$ cat config.mk
export PLATFORM = ihp-sg13g2
export DESIGN_NAME = mux_scan_ctrl
export DESIGN_NICKNAME = d
export VERILOG_FILES = /design/src/rtl/mux_scan_ctrl.sv
export SDC_FILE = /design/constraint.sdc
export NUM_CORES = 1
export LEC_CHECK = 0
export BUFFER_PORTS_ARGS = -buffer_cell sg13g2_buf_1
export CORE_AREA = 18 18 81 84
export DETAILED_ROUTE_END_ITERATION = 10
export DIE_AREA = 0 0 99 102
export SLEW_MARGIN = 30
export SYNTH_ARGS = -nofsm -noshare
export SYNTH_HDL_FRONTEND = slang
export SYNTH_SLANG_ARGS = --single-unit
$ cat constraint.sdc
create_clock -name CLK -period 1.7 [get_ports CLK]
set_input_delay 0.34 -clock CLK [delete_from_list [all_inputs] [get_ports CLK]]
set_output_delay 0.34 -clock CLK [all_outputs]
set_load 0.005 [all_outputs]
$ cat src/rtl/mux_scan_ctrl.sv
// Scan sequencer for a 4:1 inverting mux: steps the selects through channels 0..3,
// samples notY after a settle time and presents the assembled word with VALID/READY.
module mux_scan_ctrl #(
  parameter int unsigned SETTLE = 2,
  parameter bit          CONT   = 1'b0
) (
  input  logic       CLK,
  input  logic       notRST,
  input  logic       START,
  input  logic       notY,
  input  logic       READY,
  output logic       A0,
  output logic       A1,
  output logic [3:0] Q,
  output logic       VALID,
  output logic       BUSY
);

  localparam logic [1:0] IDLE = 2'd0;
  localparam logic [1:0] SCAN = 2'd1;
  localparam logic [1:0] HOLD = 2'd2;

  localparam logic [3:0] SettleLoad = 4'(SETTLE);

  logic [1:0] state, stateNext;
  logic [1:0] ch, chNext, chInc;
  logic [3:0] settleCnt, settleNext;
  logic [3:0] shadow, shadowNext;
  logic [3:0] qNext;
  logic       validNext, busyNext, a0Next, a1Next;

  assign chInc = ch + 2'd1;

  always_comb begin
    stateNext  = state;
    chNext     = ch;
    settleNext = settleCnt;
    shadowNext = shadow;
    qNext      = Q;
    validNext  = VALID;
    busyNext   = BUSY;
    a0Next     = A0;
    a1Next     = A1;

    unique case (state)
      IDLE: begin
        busyNext = 1'b0;
        a0Next   = 1'b0;
        a1Next   = 1'b0;
        if (START) begin
          stateNext  = SCAN;
          chNext     = 2'd0;
          settleNext = SettleLoad;
          busyNext   = 1'b1;
        end
      end

      SCAN: begin
        if (settleCnt != 4'd0) begin
          settleNext = settleCnt - 4'd1;
        end else begin
          shadowNext[ch] = ~notY;
          if (ch != 2'd3) begin
            chNext     = chInc;
            settleNext = SettleLoad;
            // Channel index bit 0 drives A1, bit 1 drives A0 (mux wiring).
            a1Next     = chInc[0];
            a0Next     = chInc[1];
          end else begin
            qNext     = shadowNext;
            validNext = 1'b1;
            stateNext = HOLD;
            chNext    = 2'd0;
            a0Next    = 1'b0;
            a1Next    = 1'b0;
          end
        end
      end

      HOLD: begin
        if (VALID && READY) begin
          validNext = 1'b0;
          if (CONT || START) begin
            stateNext  = SCAN;
            chNext     = 2'd0;
            settleNext = SettleLoad;
          end else begin
            stateNext = IDLE;
            busyNext  = 1'b0;
          end
        end
      end

      default: begin
        stateNext = IDLE;
        chNext    = 2'd0;
        validNext = 1'b0;
        busyNext  = 1'b0;
        a0Next    = 1'b0;
        a1Next    = 1'b0;
      end
    endcase
  end

  always_ff @(posedge CLK or negedge notRST) begin
    if (!notRST) begin
      state     <= IDLE;
      ch        <= 2'd0;
      settleCnt <= 4'd0;
      shadow    <= 4'd0;
      Q         <= 4'd0;
      VALID     <= 1'b0;
      BUSY      <= 1'b0;
      A0        <= 1'b0;
      A1        <= 1'b0;
    end else begin
      state     <= stateNext;
      ch        <= chNext;
      settleCnt <= settleNext;
      shadow    <= shadowNext;
      Q         <= qNext;
      VALID     <= validNext;
      BUSY      <= busyNext;
      A0        <= a0Next;
      A1        <= a1Next;
    end
  end

endmodule

$ cat ihp-sg13g2_excerpts/config.mk
# From ihp-sg13g2/config.mk (excerpt)
# A value set with ?= is a default, which the design's own settings replace.
export DONT_USE_CELLS += \
sg13g2_lgcp_1 \
sg13g2_sighold \
sg13g2_slgcp_1 \
sg13g2_dfrbp_2
export CORE_MARGIN ?= 17.5
export PLACE_DENSITY ?= 0.65
export MIN_ROUTING_LAYER    ?= Metal2
export MAX_ROUTING_LAYER    ?= Metal5
$ cat ihp-sg13g2_excerpts/tech.lef
# From ihp-sg13g2/lef/sg13g2_tech.lef (excerpt)
LAYER Metal2
  TYPE ROUTING ;
  DIRECTION VERTICAL ;
  PITCH 0.48 ;
  WIDTH 0.20 ;
END Metal2
LAYER Metal3
  TYPE ROUTING ;
  DIRECTION HORIZONTAL ;
  PITCH 0.42 ;
  WIDTH 0.20 ;
END Metal3
LAYER Metal4
  TYPE ROUTING ;
  DIRECTION VERTICAL ;
  PITCH 0.48 ;
  WIDTH 0.20 ;
END Metal4
LAYER Metal5
  TYPE ROUTING ;
  DIRECTION HORIZONTAL ;
  PITCH 0.42 ;
  WIDTH 0.20 ;
END Metal5
# From ihp-sg13g2/lef/sg13g2_stdcell.lef (excerpt)
SITE CoreSite
  CLASS CORE ;
  SIZE 0.48 BY 3.78 ;
END CoreSite
$ cat ihp-sg13g2_excerpts/setRC.tcl
# From ihp-sg13g2/setRC.tcl (excerpt)
# Resistance in kohm and capacitance in pF, per um of wire. Final timing uses extracted values instead.
set_layer_rc -layer Metal2 -resistance 2.53519E-03 -capacitance 1.69121E-04
set_layer_rc -layer Metal3 -resistance 1.54329E-03 -capacitance 1.82832E-04
set_layer_rc -layer Metal4 -resistance 6.31424E-04 -capacitance 1.66454E-04
set_layer_rc -layer Metal5 -resistance 6.84051E-04 -capacitance 8.57431E-05
set_wire_rc -signal -resistance 2.07259E-03 -capacitance 1.73072E-04
set_wire_rc -clock -resistance 2.48603E-03 -capacitance 1.44812E-04
$ cat ihp-sg13g2_excerpts/cells.lib
/* Excerpt of the cell library that the flow read, with its values unchanged. Cells: for some kinds
   of gate, the type with the most instances after synthesis of run 1. Some cells of the worst setup
   path after layout of run 1 are included. Delay tables are given for some arcs of that path, cut
   to the rows and columns near its slews and loads. Where several tables fit an arc's edges, the
   slowest sets its delay; tables that set no delay on this path are left out. Other cells,
   attributes and tables are omitted. */
/* ihp-sg13g2/lib/sg13g2_stdcell_typ_1p20V_25C.lib */
library (sg13g2_stdcell_typ_1p20V_25C) {
  delay_model : table_lookup;
  capacitive_load_unit (1,pf);
  leakage_power_unit : "1pW";
  time_unit : "1ns";
  voltage_unit : "1V";
  nom_temperature : 25;
  nom_voltage : 1.2;
  operating_conditions (sg13g2_stdcell_typ_1p20V_25C) {
    process : 1;
    temperature : 25;
    voltage : 1.2;
  }
  lu_table_template (TIMING_DELAY_7x7ds1) {
    variable_1 : input_net_transition;
    variable_2 : total_output_net_capacitance;
  }
  cell (sg13g2_dfrbpq_1) {
    area : 48.9888;
    cell_leakage_power : 510.516;
    pin (Q) {
      direction : "output";
      function : "IQ";
      timing () {
        related_pin : "CLK";
        timing_sense : non_unate;
        timing_type : rising_edge;
        cell_fall (TIMING_DELAY_7x7ds1) {
          index_1 ("0.0186, 0.0966, 0.174");
          index_2 ("0.001, 0.0234, 0.039");
          values ( \
            "0.154285, 0.209118, 0.243731", \
            "0.191894, 0.246853, 0.281603", \
            "0.217177, 0.272107, 0.306819" \
          );
        }
      }
    }
    pin (CLK) {
      direction : "input";
      capacitance : 0.00276968;
    }
    pin (D) {
      direction : "input";
      capacitance : 0.00141962;
    }
    pin (RESET_B) {
      direction : "input";
      capacitance : 0.00508666;
    }
    ff (IQ,IQN) {
      clear : "RESET_B'";
      clocked_on : "CLK";
      next_state : "D";
    }
  }
  cell (sg13g2_mux2_1) {
    area : 18.144;
    pin (X) {
      direction : "output";
      function : "(!S*A0)+(S*A1)";
      timing () {
        related_pin : "S";
        timing_sense : negative_unate;
        timing_type : combinational;
        when : "(A0 * !A1)";
        cell_fall (TIMING_DELAY_7x7ds1) {
          index_1 ("0.3294, 0.6408, 1.263");
          index_2 ("0.001, 0.0234, 0.039");
          values ( \
            "0.223782, 0.289763, 0.326061", \
            "0.268417, 0.334422, 0.370815", \
            "0.330238, 0.396961, 0.433315" \
          );
        }
      }
    }
    pin (A0) {
      direction : "input";
      capacitance : 0.00278055;
    }
    pin (A1) {
      direction : "input";
      capacitance : 0.00288461;
    }
    pin (S) {
      direction : "input";
      capacitance : 0.00505031;
    }
  }
  cell (sg13g2_nor2_1) {
    area : 7.2576;
    cell_leakage_power : 82.9235;
    pin (Y) {
      direction : "output";
      function : "!(A+B)";
    }
    pin (A) {
      direction : "input";
      capacitance : 0.00304068;
    }
    pin (B) {
      direction : "input";
      capacitance : 0.00291906;
    }
  }
  cell (sg13g2_nor4_2) {
    area : 21.7728;
    pin (Y) {
      direction : "output";
      function : "!(A+B+C+D)";
      timing () {
        related_pin : "B";
        timing_sense : negative_unate;
        timing_type : combinational;
        cell_rise (TIMING_DELAY_7x7ds1) {
          index_1 ("0.0186, 0.0966");
          index_2 ("0.001, 0.0468");
          values ( \
            "0.106402, 0.381209", \
            "0.131772, 0.407908" \
          );
        }
      }
    }
    pin (A) {
      direction : "input";
      capacitance : 0.00575888;
    }
    pin (B) {
      direction : "input";
      capacitance : 0.00571716;
    }
    pin (C) {
      direction : "input";
      capacitance : 0.00567206;
    }
    pin (D) {
      direction : "input";
      capacitance : 0.00553397;
    }
  }
  cell (sg13g2_o21ai_1) {
    area : 9.072;
    cell_leakage_power : 126.64;
    pin (Y) {
      direction : "output";
      function : "!((A1+A2)*B1)";
    }
    pin (A1) {
      direction : "input";
      capacitance : 0.00337155;
    }
    pin (A2) {
      direction : "input";
      capacitance : 0.0033406;
    }
    pin (B1) {
      direction : "input";
      capacitance : 0.00320963;
    }
  }
  cell (sg13g2_or2_1) {
    area : 9.072;
    pin (X) {
      direction : "output";
      function : "(A+B)";
      timing () {
        related_pin : "A";
        timing_sense : positive_unate;
        timing_type : combinational;
        cell_fall (TIMING_DELAY_7x7ds1) {
          index_1 ("0.0966, 0.174");
          index_2 ("0.001, 0.0234, 0.039");
          values ( \
            "0.122088, 0.187558, 0.223618", \
            "0.142595, 0.209748, 0.246085" \
          );
        }
      }
    }
    pin (A) {
      direction : "input";
      capacitance : 0.00246875;
    }
    pin (B) {
      direction : "input";
      capacitance : 0.00229712;
    }
  }
}
Word level (Yosys, flattened, before mapping)
Index checks and enable logic that the tools add are counted.
{"block": "word_totals", "ff_bits": 20, "word_cells": 74}
{"block": "op_classes", "n_mux": 33, "magnitude_cmp": 2, "reduce_logical": 13, "addsub": 2, "bitwise": 6, "n_eq_ne": 9}
{"operator": "2-bit two-way mux", "n": 8}
{"operator": "4-bit two-way mux", "n": 4}
{"operator": "1-bit two-way mux", "n": 12}
{"operator": "2-bit != test, second input constant", "n": 6}
{"operator": "2-bit one-hot mux with 3 select lines", "n": 2}
{"operator": "4-bit one-hot mux with 3 select lines", "n": 1}
{"operator": "3-bit AND reduction", "n": 3}
{"operator": "4-bit AND reduction", "n": 2}
{"operator": "1-bit NOT", "n": 6}
{"operator": "1-bit one-hot mux with 3 select lines", "n": 2}
{"operator": "2-bit AND reduction", "n": 3}
{"operator": "4-bit bitwise mux", "n": 1}
{"operator": "1-bit one-hot mux with 2 select lines", "n": 2}
{"operator": "4-bit nonzero test", "n": 1}
{"operator": "4-bit by 1-bit subtractor with 4-bit output, second input constant", "n": 1}
{"operator": "2-bit by 3-bit < comparator with 1-bit output, second input constant", "n": 1}
{"operator": "3-bit != test, second input constant", "n": 1}
{"operator": "3-bit nonzero test", "n": 1}
{"operator": "2-bit by 1-bit adder with 2-bit output, second input constant", "n": 1}
{"operator": "1-bit demux with 2-bit select", "n": 1}
{"operator": "2-bit by 1-bit equality test with 1-bit output, second input constant", "n": 1}
{"operator": "2-bit equality test, second input constant", "n": 1}
{"operator": "2-bit by 1-bit greater-or-equal comparator with 1-bit output, second input constant", "n": 1}
{"operator": "1-bit logical AND", "n": 2}
{"operator": "2-bit zero test", "n": 1}

Logic depth before layout (Yosys ltp)
Gate-level depths: netlist of run 1.
{"block": "depth", "depth_word": 5, "ltp_mapped": 6}

Worst setup path before layout of run 1
No wires, ideal clock.
{"block": "synth_path", "kind": "flip-flop to flip-flop", "from": "register state[1]", "to": "register Q[0]", "n_path_buf": 1, "period_less_slack_ps": 996, "stages_incl_launch_ff": 5, "setup_slack_ps": 704, "t_required_ps": 1578, "t_arrival_ps": 874, "cell_sequence": "dfrbpq_1 -> nand2b_2 -> buf_4 -> nor4_2 -> mux2_1"}
{"block": "synth_between", "elab_chain_cells": 2}
{"item": "start, declared", "line_no": "25", "rtl": "logic [1:0] state, stateNext;"}
{"item": "start signal, assigned", "line_no": "117", "rtl": "state <= stateNext;"}
{"item": "2-bit by 1-bit equality test with 1-bit output", "line_no": "45", "rtl": "unique case (state)"}
{"item": "3-bit AND reduction (no source line)"}
{"item": "end signal, assigned", "line_no": "121", "rtl": "Q <= qNext;"}
{"item": "end, declared", "line_no": "14", "rtl": "output logic [3:0] Q,"}
No other way between the ends.
A chain may end at the register's enable or synchronous reset.

Worst setup path in the final report of run 1
{"block": "layout_path", "from": "register settleCnt[0]", "to": "register Q[3]"}
{"block": "layout_between", "elab_chain_cells": 3}
{"item": "start, declared", "line_no": "27", "rtl": "logic [3:0] settleCnt, settleNext;"}
{"item": "start signal, assigned", "line_no": "119", "rtl": "settleCnt <= settleNext;"}
{"item": "4-bit nonzero test", "line_no": "59", "rtl": "if (settleCnt != 4'd0) begin"}
{"item": "1-bit NOT (no source line)"}
{"item": "3-bit AND reduction (no source line)"}
No other way between the ends.

Cells and area after synthesis of run 1, for the excerpt's cell types
{"lib_cell": "dfrbpq_1", "n": 19, "total_area_um2": 930.8}
{"lib_cell": "o21ai_1", "n": 10, "total_area_um2": 90.7}
{"lib_cell": "nor2_1", "n": 8, "total_area_um2": 58.1}
{"lib_cell": "mux2_1", "n": 5, "total_area_um2": 90.7}
{"lib_cell": "nor4_2", "n": 1, "total_area_um2": 21.8}
{"lib_cell": "or2_1", "n": 1, "total_area_um2": 9.1}
{"lib_cell": "types not in the excerpt (18)", "n": 44, "total_area_um2": 473.6}
{"lib_cell": "total", "n": 88, "total_area_um2": 1674.7}

Cell delays on the worst setup path of the routed design of run 1
Extracted parasitics: loads include the wires, and delays are computed at the effective capacitance, not at the whole load.
{"block": "layout_launch", "kind": "flip-flop to flip-flop", "launch_clk_at_ns": 0.1886}
{"lib_cell": "dfrbpq_1", "pins": "CLK to Q", "edge_in_out": "rise to fall", "input_wire_delay_ns": 0.0000, "input_slew_ns": 0.0578, "fanout": 8, "load_pF": 0.0314, "arc_delay_ns": 0.2457, "t_out_ns": 0.4343}
{"lib_cell": "or2_1", "pins": "A to X", "edge_in_out": "fall to fall", "input_wire_delay_ns": 0.0002, "input_slew_ns": 0.1018, "fanout": 1, "load_pF": 0.0068, "arc_delay_ns": 0.1404, "t_out_ns": 0.5748}
{"lib_cell": "nor4_2", "pins": "B to Y", "edge_in_out": "fall to rise", "input_wire_delay_ns": 0.0001, "input_slew_ns": 0.0385, "fanout": 7, "load_pF": 0.0442, "arc_delay_ns": 0.3715, "t_out_ns": 0.9464}
{"lib_cell": "mux2_1", "pins": "S to X", "edge_in_out": "rise to fall", "input_wire_delay_ns": 0.0014, "input_slew_ns": 0.4151, "fanout": 1, "load_pF": 0.0038, "arc_delay_ns": 0.2443, "t_out_ns": 1.1920}
{"block": "layout_capture", "t_arrival_ns": 1.1921, "t_required_ns": 1.7699, "setup_slack_ns": 0.5778}

==> results of run 1 <==
[worst max-delay path, delay by kind of cell (launching register included)]
kind | cells | cell delay (ns)
mux | 1 | 0.24
flops | 1 | 0.25
simple gates | 2 | 0.51
[logic make-up after synthesis]
family,Yosys count
AOI/OAI and AO/OA,24
buffers and inverters,7
muxes,5
DFF,19
xor gates and xnor gates,1
and+or+nand+nor,32
[through the flow]
stage / worst slack [ns] / instances / total power, mW
floorplan: 0.704 / 88 / 1.32
global placement: 0.595 / 101 / 1.39
detailed placement: 0.584 / 101 / 1.41
CTS: 0.565 / 107 / 1.56
global route: 0.490 / 107 / 1.66
finish: 0.578 / 107 / 1.55
[layer usage]
layer / part of all wire [%] / GRT usage [%] / vias up
Metal2: 56 / 10.5 / 307
Metal4: 1.8 / 0 / 0
Metal1: - / - / 369
Metal3: 42 / 5.57 / 13
Metal5: 0 / 0 / -
[final cells by class]
class / instances / area [um2]
multi-input cells: 62 / 659
clock inverters: 1 / 5.44
repair buffers: 17 / 123
clock buffers: 5 / 45.4
inverters: 3 / 16.3
flip-flops and latches: 19 / 931
fillers: 238 / 2230
[cells in the mapped netlist, drive strengths merged]
library cell	instances
nor4	4
a221oi	2
nand3	1
nor3	2
nor2	8
mux2	5
a21o	5
inv	3
buf	4
or4	1
a21oi	7
o21ai	10
or2	1
nand2	6
nor2b	3
xnor2	1
nand2b	2
dfrbpq	19
nand3b	3
nand4	1
[state kept, by name, summed over array words and instances (netlist names), 2 cells and up]
signal     count
settleCnt      4
ch             2
state          2
shadow         3
Q              4
[worst paths after layout]
| path | start | endpoint | cells after the start |
|---|---|---|---|
| max in group asynchronous | notRST | VALID$_DFFE_PN0P_ | 2 |
| worst max-delay path | settleCnt[0]$_DFFE_PN0P_ | Q[3]$_DFFE_PN0P_ | 3 |
| worst min register to register | shadow[1]$_DFFE_PN0P_ | shadow[1]$_DFFE_PN0P_ | 2 |
| worst max register to register | settleCnt[0]$_DFFE_PN0P_ | Q[3]$_DFFE_PN0P_ | 3 |
| worst min-delay path | shadow[1]$_DFFE_PN0P_ | shadow[1]$_DFFE_PN0P_ | 2 |
| min in group asynchronous | notRST | A1$_DFFE_PN0P_ | 1 |
[power by group]
group          internal [mW]  switching, mW
Clock                 0.0601         0.0908
Sequential             0.857         0.0798
Combinational          0.215          0.244
Total                   1.13          0.415
==> metrics.json, run 1 <==
{
  "post_route_cells_drive_above_1_share": {"value": 6.54, "unit": "%"},
  "worstSkewPairLatency": {"value": 0.19, "unit": "ns"},
  "postSynthNetCount": {"value": 93},
  "root_buffer": {"value": "sg13g2_buf_2"},
  "gate_count_post_synth": {"value": 88},
  "flop_to_flop_setup_slack": {"value": 0.58, "unit": "ns"},
  "hold-worst-slack": {"value": 0.293, "unit": "ns"},
  "drt-pass1-iter-count": {"value": 4},
  "clock_transition_at_the_registers_of_the_reported_paths": {"value": 0.06, "unit": "ns"},
  "grt_use_total": {"value": 3.90, "unit": "%"},
  "ys_warn_count": {"value": 1},
  "finalSetupViolations": {"value": 0},
  "worst_pin_slew": {"value": 0.415, "unit": "ns"},
  "crit_path_max_incr_delay": {"value": 0.37, "unit": "ns"},
  "cts.sink_count": {"value": 19},
  "placed_cell_areas": {"value": 1730, "unit": "um2"},
  "synth_comb_area_leader": {"value": "simple AND/OR/NAND/NOR gates"},
  "vias_in_the_first_global_route": {"value": 707},
  "finish.utilization": {"value": 44.4, "unit": "%"},
  "critical_path_source_type": {"value": "flip-flop"},
  "areaGrowthSynthToFinish": {"value": 6.28, "unit": "%"},
  "timing.critical_path.fanout_max": {"value": 8},
  "period_minus_slack": {"value": 1.12, "unit": "ns"},
  "setup.worst_path.class": {"value": "reg2reg"},
  "ys_seq_elements": {"value": 19},
  "tritoncts": {"value": "done"},
  "fin_crit_sh": {"value": 66.0, "unit": "%"},
  "final_max_slew_viol_count": {"value": 0},
  "yosys.area_share.simple": {"value": 18.3, "unit": "%"},
  "syn-cell-area": {"value": 1670, "unit": "um2"},
  "ir_worst_vdd": {"value": 4220, "unit": "uV"},
  "cellPowerDensity": {"value": 869, "unit": "nW/um2"},
  "cp.arrival": {"value": 1.19, "unit": "ns"},
  "post-synth-top-area-cell": {"value": "sg13g2_dfrbpq_1"},
  "synthMuxAreaShare": {"value": 5.42, "unit": "%"},
  "finish.net_count": {"value": 113},
  "cpMaxStageDelayCell": {"value": "sg13g2_nor4_2"},
  "run_status": {"value": "finished clean"},
  "overflow": {"value": 0},
  "synthXorXnorAreaFrac": {"value": 0.867, "unit": "%"},
  "post_cts_resized": {"value": 0},
  "floorplan.die.height": {"value": 102, "unit": "um"},
  "grt_antenna_before_repair": {"value": 0},
  "path_class_of_the_lowest_slack_min_delay_path": {"value": "reg2reg"},
  "post_synth.cell_area_avg": {"value": 19.0, "unit": "um2"},
  "ant_diodes": {"value": 0},
  "core-area": {"value": 4010, "unit": "um2"},
  "remaining_max_slew_budget_at_the_tightest_pin": {"value": 83.4, "unit": "%"},
  "layout_commonest_cell": {"value": "sg13g2_dfrbpq_1"},
  "synthTopCellsByArea": {"value": "sg13g2_dfrbpq_1 56%, sg13g2_mux2_1 5.4%, sg13g2_o21ai_1 5.4%"},
  "final_cell_area": {"value": 1780, "unit": "um2"},
  "num_vias": {"value": 689},
  "ctsHoldBuffers": {"value": 0},
  "fmax": {"value": 891, "unit": "MHz"},
  "wl_metal4": {"value": 43, "unit": "um"},
  "io_buffer_count": {"value": 12},
  "pins_over_their_fanout_limit": {"value": 0},
  "depth_of_the_cts_h_tree": {"value": 2},
  "cp-end-kind": {"value": "flip-flop"},
  "post_cts.repair.setup_buffers": {"value": 0},
  "drt-wirelength-per-cell": {"value": 22.9, "unit": "um"},
  "timing.critical_path.required": {"value": 1.77, "unit": "ns"},
  "pin_count": {"value": 13},
  "numCtsBuffers": {"value": 5},
  "floorplan.die.width": {"value": 99, "unit": "um"},
  "max_cap_viol_count": {"value": 0},
  "layout.cells.most_common_list": {"value": "19 x sg13g2_dfrbpq_1, 17 x sg13g2_buf_1, 10 x sg13g2_o21ai_1"},
  "routabilityCongestion": {"value": 0.451},
  "detailedPlacementHpwl": {"value": 1.90, "unit": "mm"},
  "clk_path_buf_depth": {"value": 2},
  "drt_first_iter_violations": {"value": 123},
  "ant_nets": {"value": 0},
  "top_area_cell_type_share_of_the_netlist_area": {"value": 55.6, "unit": "%"},
  "crit_path_cell_trace": {"value": "or2_1 -> nor4_2 -> mux2_1"},
  "rsz0062_at_grt": {"value": "false"},
  "synth.distinct_cells": {"value": 24},
  "largest_net_degree_at_the_start_of_global_routing": {"value": 9},
  "seq_area_frac_synth": {"value": 55.6, "unit": "%"},
  "synth_compound_gate_area_share": {"value": 14.7, "unit": "%"},
  "viasPerCell": {"value": 6.44},
  "final-hold-violation-count": {"value": 0},
  "well_tap_count": {"value": 0},
  "wirelength_metal2": {"value": 1.38, "unit": "mm"},
  "die-area": {"value": 10100, "unit": "um2"},
  "metal3_wirelength": {"value": 1.03, "unit": "mm"},
  "timing.setup.tns": {"value": 0, "unit": "ns"},
  "initial_utilization": {"value": 41.8, "unit": "%"},
  "wirelength": {"value": 2.45, "unit": "mm"},
  "total_leakage_power": {"value": 147, "unit": "nW"},
  "skew": {"value": 0.00699, "unit": "ns"},
  "rows": {"value": 17},
  "grt_pass1_wl": {"value": 4.15, "unit": "mm"},
  "route.detailed.drc": {"value": 0}
}
Power figures use the tool's default switching activity.
==> run 2: changes to the inputs <==
--- a/config.mk
+++ b/config.mk
@@ -9,6 +9,7 @@
 export CORE_AREA = 18 18 81 84
 export DETAILED_ROUTE_END_ITERATION = 10
 export DIE_AREA = 0 0 99 102
+export PLACE_DENSITY = 0.66
 export SLEW_MARGIN = 30
 export SYNTH_ARGS = -nofsm -noshare
 export SYNTH_HDL_FRONTEND = slang
==> constraint.sdc (replaced) <==
create_clock -name CLK -period 1 [get_ports CLK]
set_input_delay 0.2 -clock CLK [delete_from_list [all_inputs] [get_ports CLK]]
set_output_delay 0.2 -clock CLK [all_outputs]
set_load 0.005 [all_outputs]
==> metrics.json, run 2 (same netlist as run 1, synthesis figures left out) <==
{
  "rsz0062_at_grt": {"value": "true", "change": "was false"},
  "timing.critical_path.buf_inv": {"value": 0, "change": "unchanged"},
  "pins_over_their_fanout_limit": {"value": 0, "change": "unchanged"},
  "n_fill_cell": {"value": 235, "change": "was 238"},
  "fmax": {"value": 1030, "unit": "MHz", "change": "was 891 MHz"},
  "detailedPlacementHpwl": {"value": 2.17, "unit": "mm", "change": "was 1.90 mm"},
  "final_cell_count_no_fill": {"value": 120, "change": "was 107"},
  "ant_nets": {"value": 0, "change": "unchanged"},
  "io_buffer_count": {"value": 12, "change": "unchanged"},
  "final_max_slew_viol_count": {"value": 0, "change": "unchanged"},
  "setup.worst_path.class": {"value": "reg2reg", "change": "unchanged"},
  "drt-pass1-iter-count": {"value": 4, "change": "unchanged"},
  "finalSetupViolations": {"value": 0, "change": "unchanged"},
  "root_buffer": {"value": "sg13g2_buf_2", "change": "unchanged"},
  "crit_path_max_incr_delay": {"value": 0.26, "unit": "ns", "change": "was 0.37 ns"},
  "total_leakage_power": {"value": 139, "unit": "nW", "change": "was 147 nW"},
  "fin_crit_sh": {"value": 96.8, "unit": "%", "change": "was 66.0%"},
  "route.detailed.drc": {"value": 0, "change": "unchanged"},
  "timing.critical_path.required": {"value": 1.06, "unit": "ns", "change": "was 1.77 ns"},
  "hold-worst-slack": {"value": 0.203, "unit": "ns", "change": "was 0.293 ns"},
  "clock_transition_at_the_registers_of_the_reported_paths": {"value": 0.06, "unit": "ns", "change": "about the same"},
  "final-hold-violation-count": {"value": 0, "change": "unchanged"},
  "rows": {"value": 17, "change": "unchanged"},
  "viasPerCell": {"value": 6.28, "change": "was 6.44"},
  "grt_use_total": {"value": 4.17, "unit": "%", "change": "was 3.90%"},
  "critical_path_source_type": {"value": "flip-flop", "change": "unchanged"},
  "cp-end-kind": {"value": "flip-flop", "change": "unchanged"},
  "vias_in_the_first_global_route": {"value": 759, "change": "was 707"},
  "grt_antenna_before_repair": {"value": 0, "change": "unchanged"},
  "ant_diodes": {"value": 0, "change": "unchanged"},
  "finish.utilization": {"value": 48.0, "unit": "%", "change": "was 44.4%"},
  "numCtsBuffers": {"value": 5, "change": "unchanged"},
  "grt_pass1_wl": {"value": 4.52, "unit": "mm", "change": "was 4.15 mm"},
  "depth_of_the_cts_h_tree": {"value": 2, "change": "unchanged"},
  "num_vias": {"value": 754, "change": "was 689"},
  "die-area": {"value": 10100, "unit": "um2", "change": "unchanged"},
  "worstSetupStartpoint": {"value": "settleCnt[1]$_DFFE_PN0P_", "change": "was settleCnt[0]$_DFFE_PN0P_"},
  "cts.sink_count": {"value": 19, "change": "unchanged"},
  "areaGrowthSynthToFinish": {"value": 15.0, "unit": "%", "change": "was 6.28%"},
  "floorplan.die.width": {"value": 99, "unit": "um", "change": "unchanged"},
  "crit_path_cell_trace": {"value": "or4_1 -> nor4_1 -> nor2_1 -> a21oi_1", "change": "was or2_1 -> nor4_2 -> mux2_1"},
  "cellPowerDensity": {"value": 1430, "unit": "nW/um2", "change": "was 869 nW/um2"},
  "timing.critical_path.fanout_max": {"value": 6, "change": "was 8"},
  "overflow": {"value": 0, "change": "unchanged"},
  "metal3_wirelength": {"value": 1.13, "unit": "mm", "change": "was 1.03 mm"},
  "initial_utilization": {"value": 41.8, "unit": "%", "change": "unchanged"},
  "path_class_of_the_lowest_slack_min_delay_path": {"value": "in2reg", "change": "was reg2reg"},
  "wl_metal4": {"value": 80, "unit": "um", "change": "was 43 um"},
  "core-area": {"value": 4010, "unit": "um2", "change": "unchanged"},
  "worstSkewPairLatency": {"value": 0.19, "unit": "ns", "change": "about the same"},
  "finish.net_count": {"value": 126, "change": "was 113"},
  "largestRegisters": {"value": "Q x4, settleCnt x4, shadow x3", "change": "unchanged"},
  "r2r-start": {"value": "settleCnt[1]$_DFFE_PN0P_", "change": "was settleCnt[0]$_DFFE_PN0P_"},
  "period_minus_slack": {"value": 0.968, "unit": "ns", "change": "was 1.12 ns"},
  "max_cap_viol_count": {"value": 0, "change": "unchanged"},
  "wirelength_metal2": {"value": 1.53, "unit": "mm", "change": "was 1.38 mm"},
  "ir_worst_vdd": {"value": 5020, "unit": "uV", "change": "was 4220 uV"},
  "wirelength": {"value": 2.74, "unit": "mm", "change": "was 2.45 mm"},
  "floorplan.die.height": {"value": 102, "unit": "um", "change": "unchanged"},
  "pin_count": {"value": 13, "change": "unchanged"},
  "skew": {"value": 0.00775, "unit": "ns", "change": "was 0.00699 ns"},
  "layout.cells.most_common_list": {"value": "26 x sg13g2_buf_1, 17 x sg13g2_dfrbpq_1, 10 x sg13g2_o21ai_1", "change": "was 19 x sg13g2_dfrbpq_1, 17 x sg13g2_buf_1, 10 x sg13g2_o21ai_1"},
  "post-layout-total-power": {"value": 2.76, "unit": "mW", "change": "was 1.55 mW"},
  "layout_commonest_cell": {"value": "sg13g2_buf_1", "change": "was sg13g2_dfrbpq_1"},
  "routabilityCongestion": {"value": 0.451, "change": "about the same"},
  "cp.arrival": {"value": 1.03, "unit": "ns", "change": "was 1.19 ns"},
  "cpMaxStageDelayCell": {"value": "sg13g2_or4_1", "change": "was sg13g2_nor4_2"},
  "cp_top_family": {"value": "simple AND/OR/NAND/NOR gates", "change": "unchanged"},
  "largest_net_degree_at_the_start_of_global_routing": {"value": 9, "change": "unchanged"},
  "drt-wirelength-per-cell": {"value": 22.8, "unit": "um", "change": "was 22.9 um"},
  "clk_path_buf_depth": {"value": 2, "change": "unchanged"},
  "worst_pin_slew": {"value": 0.237, "unit": "ns", "change": "was 0.415 ns"},
  "drt_first_iter_violations": {"value": 60, "change": "was 123"},
  "run_status": {"value": "finished clean", "change": "unchanged"},
  "hold_path_startpoint": {"value": "notY", "change": "was shadow[1]$_DFFE_PN0P_"},
  "post_route_cells_drive_above_1_share": {"value": 11.7, "unit": "%", "change": "was 6.54%"},
  "remaining_max_slew_budget_at_the_tightest_pin": {"value": 90.5, "unit": "%", "change": "was 83.4%"},
  "tritoncts": {"value": "done", "change": "unchanged"},
  "well_tap_count": {"value": 0, "change": "unchanged"},
  "dpl.cell_count": {"value": 111, "change": "was 101"}
}
run 2: per-stage QoR:
step                      TNS (ns)  instance area [um2]  worst slack [ns]
after detailed placement         0                 1830            0.0103
after global placement           0                 1830            0.0379
final                            0                 1930            0.0323
after floorplan                  0                 1670           0.00417
after CTS                        0                 1900            0.0187
after global routing       -0.0606                 1930           -0.0378
run 2: what timing repair did:
| item | CTS | global route |
|---|---|---|
| gates resized for setup | 1 | 4 |
| hold buffers | 0 | 0 |
| endpoints found under the setup margin | 1 | 8 |
| pin swaps | 0 | 2 |
| setup buffers | 0 | 3 |
run 2: metal layers:
metal | GRT usage, % | part of all wire (%) | vias up
Metal1 | - | - | 391
Metal2 | 10.9 | 56 | 347
Metal3 | 6.28 | 41 | 16
Metal4 | 0 | 2.9 | 0
Metal5 | 0 | 0 | -
run 2: worst paths after layout:
check                           cells past startpoint                    end  slack [ns]
worst max register to register                      4  shadow[0]$_DFFE_PN0P_        0.03
min in group asynchronous                           1      ch[0]$_DFFE_PN0P_        0.31
max in group asynchronous                           2       Q[1]$_DFFE_PN0P_        0.56
worst min-delay path                                2  shadow[0]$_DFFE_PN0P_        0.20
worst max-delay path                                4  shadow[0]$_DFFE_PN0P_        0.03
worst min register to register                      2         A0$_DFFE_PN0P_        0.30
run 2: area by class of cell:
class,instances,area [um2],share of cell area (%)
flip-flops and latches,19,934,48.5
multi-input cells,62,670,34.8
repair buffers,30,254,13.2
clock buffers,5,45.4,2.36
inverters,3,16.3,0.848
clock inverters,1,5.44,0.283
run 2: power by group:
part | total (mW) | internal, mW | switching, mW
Sequential | 1.60 | 1.46 | 0.136
Combinational | 0.900 | 0.442 | 0.458
Clock | 0.261 | 0.102 | 0.158
Total | 2.76 | 2.01 | 0.753
==> run 3: changes to the inputs <==
--- a/config.mk
+++ b/config.mk
@@ -9,7 +9,8 @@
 export CORE_AREA = 18 18 81 84
 export DETAILED_ROUTE_END_ITERATION = 10
 export DIE_AREA = 0 0 99 102
-export PLACE_DENSITY = 0.66
+export GPL_TIMING_DRIVEN = 0
+export PLACE_DENSITY_LB_ADDON = 0.25
 export SLEW_MARGIN = 30
 export SYNTH_ARGS = -nofsm -noshare
 export SYNTH_HDL_FRONTEND = slang
==> metrics.json, run 3 (same netlist as run 1, synthesis figures left out) <==
{
  "run_status": {"value": "complete, but fails checks", "change": "was finished clean"},
  "violations_in_the_final_reports": {"value": "negative setup slack"},
  "period_minus_slack": {"value": 1.01, "unit": "ns", "change": "was 0.968 ns"},
  "routabilityCongestion": {"value": 0.450, "change": "was 0.451"},
  "post_route_cells_drive_above_1_share": {"value": 17.1, "unit": "%", "change": "was 11.7%"},
  "root_buffer": {"value": "sg13g2_buf_2", "change": "unchanged"},
  "well_tap_count": {"value": 0, "change": "unchanged"},
  "rows": {"value": 17, "change": "unchanged"},
  "final-hold-violation-count": {"value": 0, "change": "unchanged"},
  "total_leakage_power": {"value": 135, "unit": "nW", "change": "was 139 nW"},
  "timing.critical_path.buf_inv": {"value": 2, "change": "was 0"},
  "finish.net_count": {"value": 135, "change": "was 126"},
  "grt_pass1_wl": {"value": 4.60, "unit": "mm", "change": "was 4.52 mm"},
  "critical_path_source_type": {"value": "flip-flop", "change": "unchanged"},
  "die-area": {"value": 10100, "unit": "um2", "change": "unchanged"},
  "drt_first_iter_violations": {"value": 42, "change": "was 60"},
  "drt-wirelength-per-cell": {"value": 23.0, "unit": "um", "change": "was 22.8 um"},
  "timing.setup.tns": {"value": -0.0165, "unit": "ns", "change": "was 0 ns"},
  "cellPowerDensity": {"value": 1480, "unit": "nW/um2", "change": "was 1430 nW/um2"},
  "num_vias": {"value": 765, "change": "was 754"},
  "depth_of_the_cts_h_tree": {"value": 2, "change": "unchanged"},
  "wirelength_metal2": {"value": 1.63, "unit": "mm", "change": "was 1.53 mm"},
  "path_class_of_the_lowest_slack_min_delay_path": {"value": "in2reg", "change": "unchanged"},
  "hold-worst-slack": {"value": 0.164, "unit": "ns", "change": "was 0.203 ns"},
  "topRoutingLayerUsed": {"value": "Metal4", "change": "unchanged"},
  "layout_setup_ws": {"value": -0.00661, "unit": "ns", "change": "was 0.0323 ns"},
  "area_of_combinational_cells_with_multiple_inputs": {"value": 697, "unit": "um2", "change": "was 670 um2"},
  "grt_use_total": {"value": 4.50, "unit": "%", "change": "was 4.17%"},
  "max_cap_viol_count": {"value": 0, "change": "unchanged"},
  "areaGrowthSynthToFinish": {"value": 23.1, "unit": "%", "change": "was 15.0%"},
  "cp_top_family": {"value": "simple AND/OR/NAND/NOR gates", "change": "unchanged"},
  "layout_commonest_cell": {"value": "sg13g2_buf_1", "change": "unchanged"},
  "fmax": {"value": 993, "unit": "MHz", "change": "was 1030 MHz"},
  "cpMaxStageDelayCell": {"value": "sg13g2_dfrbpq_2", "change": "was sg13g2_or4_1"},
  "clk_path_buf_depth": {"value": 2, "change": "unchanged"},
  "core-area": {"value": 4010, "unit": "um2", "change": "unchanged"},
  "cts.sink_count": {"value": 19, "change": "unchanged"},
  "timing.critical_path.fanout_max": {"value": 4, "change": "was 6"},
  "ant_diodes": {"value": 0, "change": "unchanged"},
  "numCtsBuffers": {"value": 5, "change": "unchanged"},
  "setup.worst_path.class": {"value": "reg2reg", "change": "unchanged"},
  "rsz0062_at_grt": {"value": "true", "change": "unchanged"},
  "remaining_max_slew_budget_at_the_tightest_pin": {"value": 90.5, "unit": "%", "change": "about the same"},
  "n_fill_cell": {"value": 223, "change": "was 235"},
  "floorplan.die.height": {"value": 102, "unit": "um", "change": "unchanged"},
  "layout.cells.most_common_list": {"value": "34 x sg13g2_buf_1, 14 x sg13g2_dfrbpq_1, 10 x sg13g2_o21ai_1", "change": "was 26 x sg13g2_buf_1, 17 x sg13g2_dfrbpq_1, 10 x sg13g2_o21ai_1"},
  "overflow": {"value": 0, "change": "unchanged"},
  "detailedPlacementHpwl": {"value": 1.97, "unit": "mm", "change": "was 2.17 mm"},
  "worstSkewPairLatency": {"value": 0.20, "unit": "ns", "change": "was 0.19 ns"},
  "wirelength": {"value": 2.96, "unit": "mm", "change": "was 2.74 mm"},
  "floorplan.die.width": {"value": 99, "unit": "um", "change": "unchanged"},
  "finalSetupViolations": {"value": 3, "change": "was 0"},
  "route.detailed.drc": {"value": 0, "change": "unchanged"},
  "viasPerCell": {"value": 5.93, "change": "was 6.28"},
  "ant_nets": {"value": 0, "change": "unchanged"},
  "vias_in_the_first_global_route": {"value": 758, "change": "was 759"},
  "crit_path_max_incr_delay": {"value": 0.21, "unit": "ns", "change": "was 0.26 ns"},
  "cp.arrival": {"value": 1.09, "unit": "ns", "change": "was 1.03 ns"},
  "fin_crit_sh": {"value": 101, "unit": "%", "change": "was 96.8%"},
  "ir_worst_vdd": {"value": 8940, "unit": "uV", "change": "was 5020 uV"},
  "timing.critical_path.required": {"value": 1.09, "unit": "ns", "change": "was 1.06 ns"},
  "skew": {"value": 0.00223, "unit": "ns", "change": "was 0.00775 ns"},
  "wl_metal4": {"value": 115, "unit": "um", "change": "was 80 um"},
  "io_buffer_count": {"value": 12, "change": "unchanged"},
  "pin_count": {"value": 13, "change": "unchanged"},
  "initial_utilization": {"value": 41.8, "unit": "%", "change": "unchanged"},
  "pins_over_their_fanout_limit": {"value": 0, "change": "unchanged"},
  "clock_transition_at_the_registers_of_the_reported_paths": {"value": 0.06, "unit": "ns", "change": "about the same"},
  "tritoncts": {"value": "done", "change": "unchanged"},
  "largestRegisters": {"value": "Q x4, settleCnt x4, shadow x3", "change": "unchanged"},
  "grt_antenna_before_repair": {"value": 0, "change": "unchanged"},
  "drt-pass1-iter-count": {"value": 4, "change": "unchanged"},
  "largest_net_degree_at_the_start_of_global_routing": {"value": 9, "change": "unchanged"},
  "final-seq-area": {"value": 940, "unit": "um2", "change": "was 934 um2"},
  "crit_path_cell_trace": {"value": "buf_8 -> nand3b_1 -> nor4_2 -> buf_2 -> mux2_1", "change": "was or4_1 -> nor4_1 -> nor2_1 -> a21oi_1"},
  "final_max_slew_viol_count": {"value": 0, "change": "unchanged"},
  "ctsHoldBuffers": {"value": 0, "change": "unchanged"},
  "metal3_wirelength": {"value": 1.22, "unit": "mm", "change": "was 1.13 mm"},
  "cp-end-kind": {"value": "flip-flop", "change": "unchanged"},
  "worst_pin_slew": {"value": 0.238, "unit": "ns", "change": "was 0.237 ns"}
}
run 3: changes by cell type in the layout (fill, tap and decap cells not counted), sizes merged:
cell | before | now
buf | 35 | 44
run 3: path summary, 6_finish.rpt:
path	endpoint	cells after the start	slack [ns]	from
max in group asynchronous	settleCnt[2]$_DFFE_PN0P_	3	0.36	notRST
max reg2reg	Q[3]$_DFFE_PN0P_	5	-0.007	ch[0]$_DFFE_PN0P_
min in group asynchronous	state[1]$_DFFE_PN0P_	2	0.33	notRST
min	shadow[0]$_DFFE_PN0P_	2	0.16	notY
min reg2reg	shadow[1]$_DFFE_PN0P_	2	0.29	shadow[1]$_DFFE_PN0P_
max	Q[3]$_DFFE_PN0P_	5	-0.007	ch[0]$_DFFE_PN0P_
run 3: per-stage QoR:
| step | cell area (um2) | total power, mW | utilization [%] | std cells | setup WS (ns) |
|---|---|---|---|---|---|
| 3_5_place_dp | 1810 | 2.52 | 45.0 | 106 | -0.494 |
| 2_1_floorplan | 1670 | 2.25 | - | 88 | 0.00417 |
| 4_1_cts | 1990 | 2.97 | 49.6 | 118 | -0.0160 |
| 3_3_place_gp | 1760 | 2.46 | 43.9 | 100 | -0.184 |
| 6_report | 2060 | 3.04 | 51.4 | 129 | -0.00661 |
| 5_1_grt | 2060 | 3.25 | 51.4 | 129 | -0.0843 |
run 3: final cells by class:
type	count	share of cell area [%]
Multi-Input combinational cell	62	33.8
Inverter	3	0.792
Clock buffer	5	2.20
Clock inverter	1	0.264
Timing Repair Buffer	39	17.3
Sequential cell	19	45.6
run 3: layer usage:
metal | global-route usage (%) | vias to the layer above
Metal5 | 0 | -
Metal4 | 0.470 | 0
Metal3 | 6.99 | 18
Metal2 | 11.0 | 338
Metal1 | - | 409
run 3: timing repair:
action / 4_1_cts / 5_1_grt
setup endpoints to repair: 16 / 16
gates resized for setup: 16 / 6
setup buffers: 8 / 15
pin swaps: 2 / 4
hold endpoints to repair: 0 / 0
run 3: report_power, final:
part | internal (mW) | switching [mW]
Sequential | 1.47 | 0.148
Combinational | 0.644 | 0.517
Clock | 0.102 | 0.162
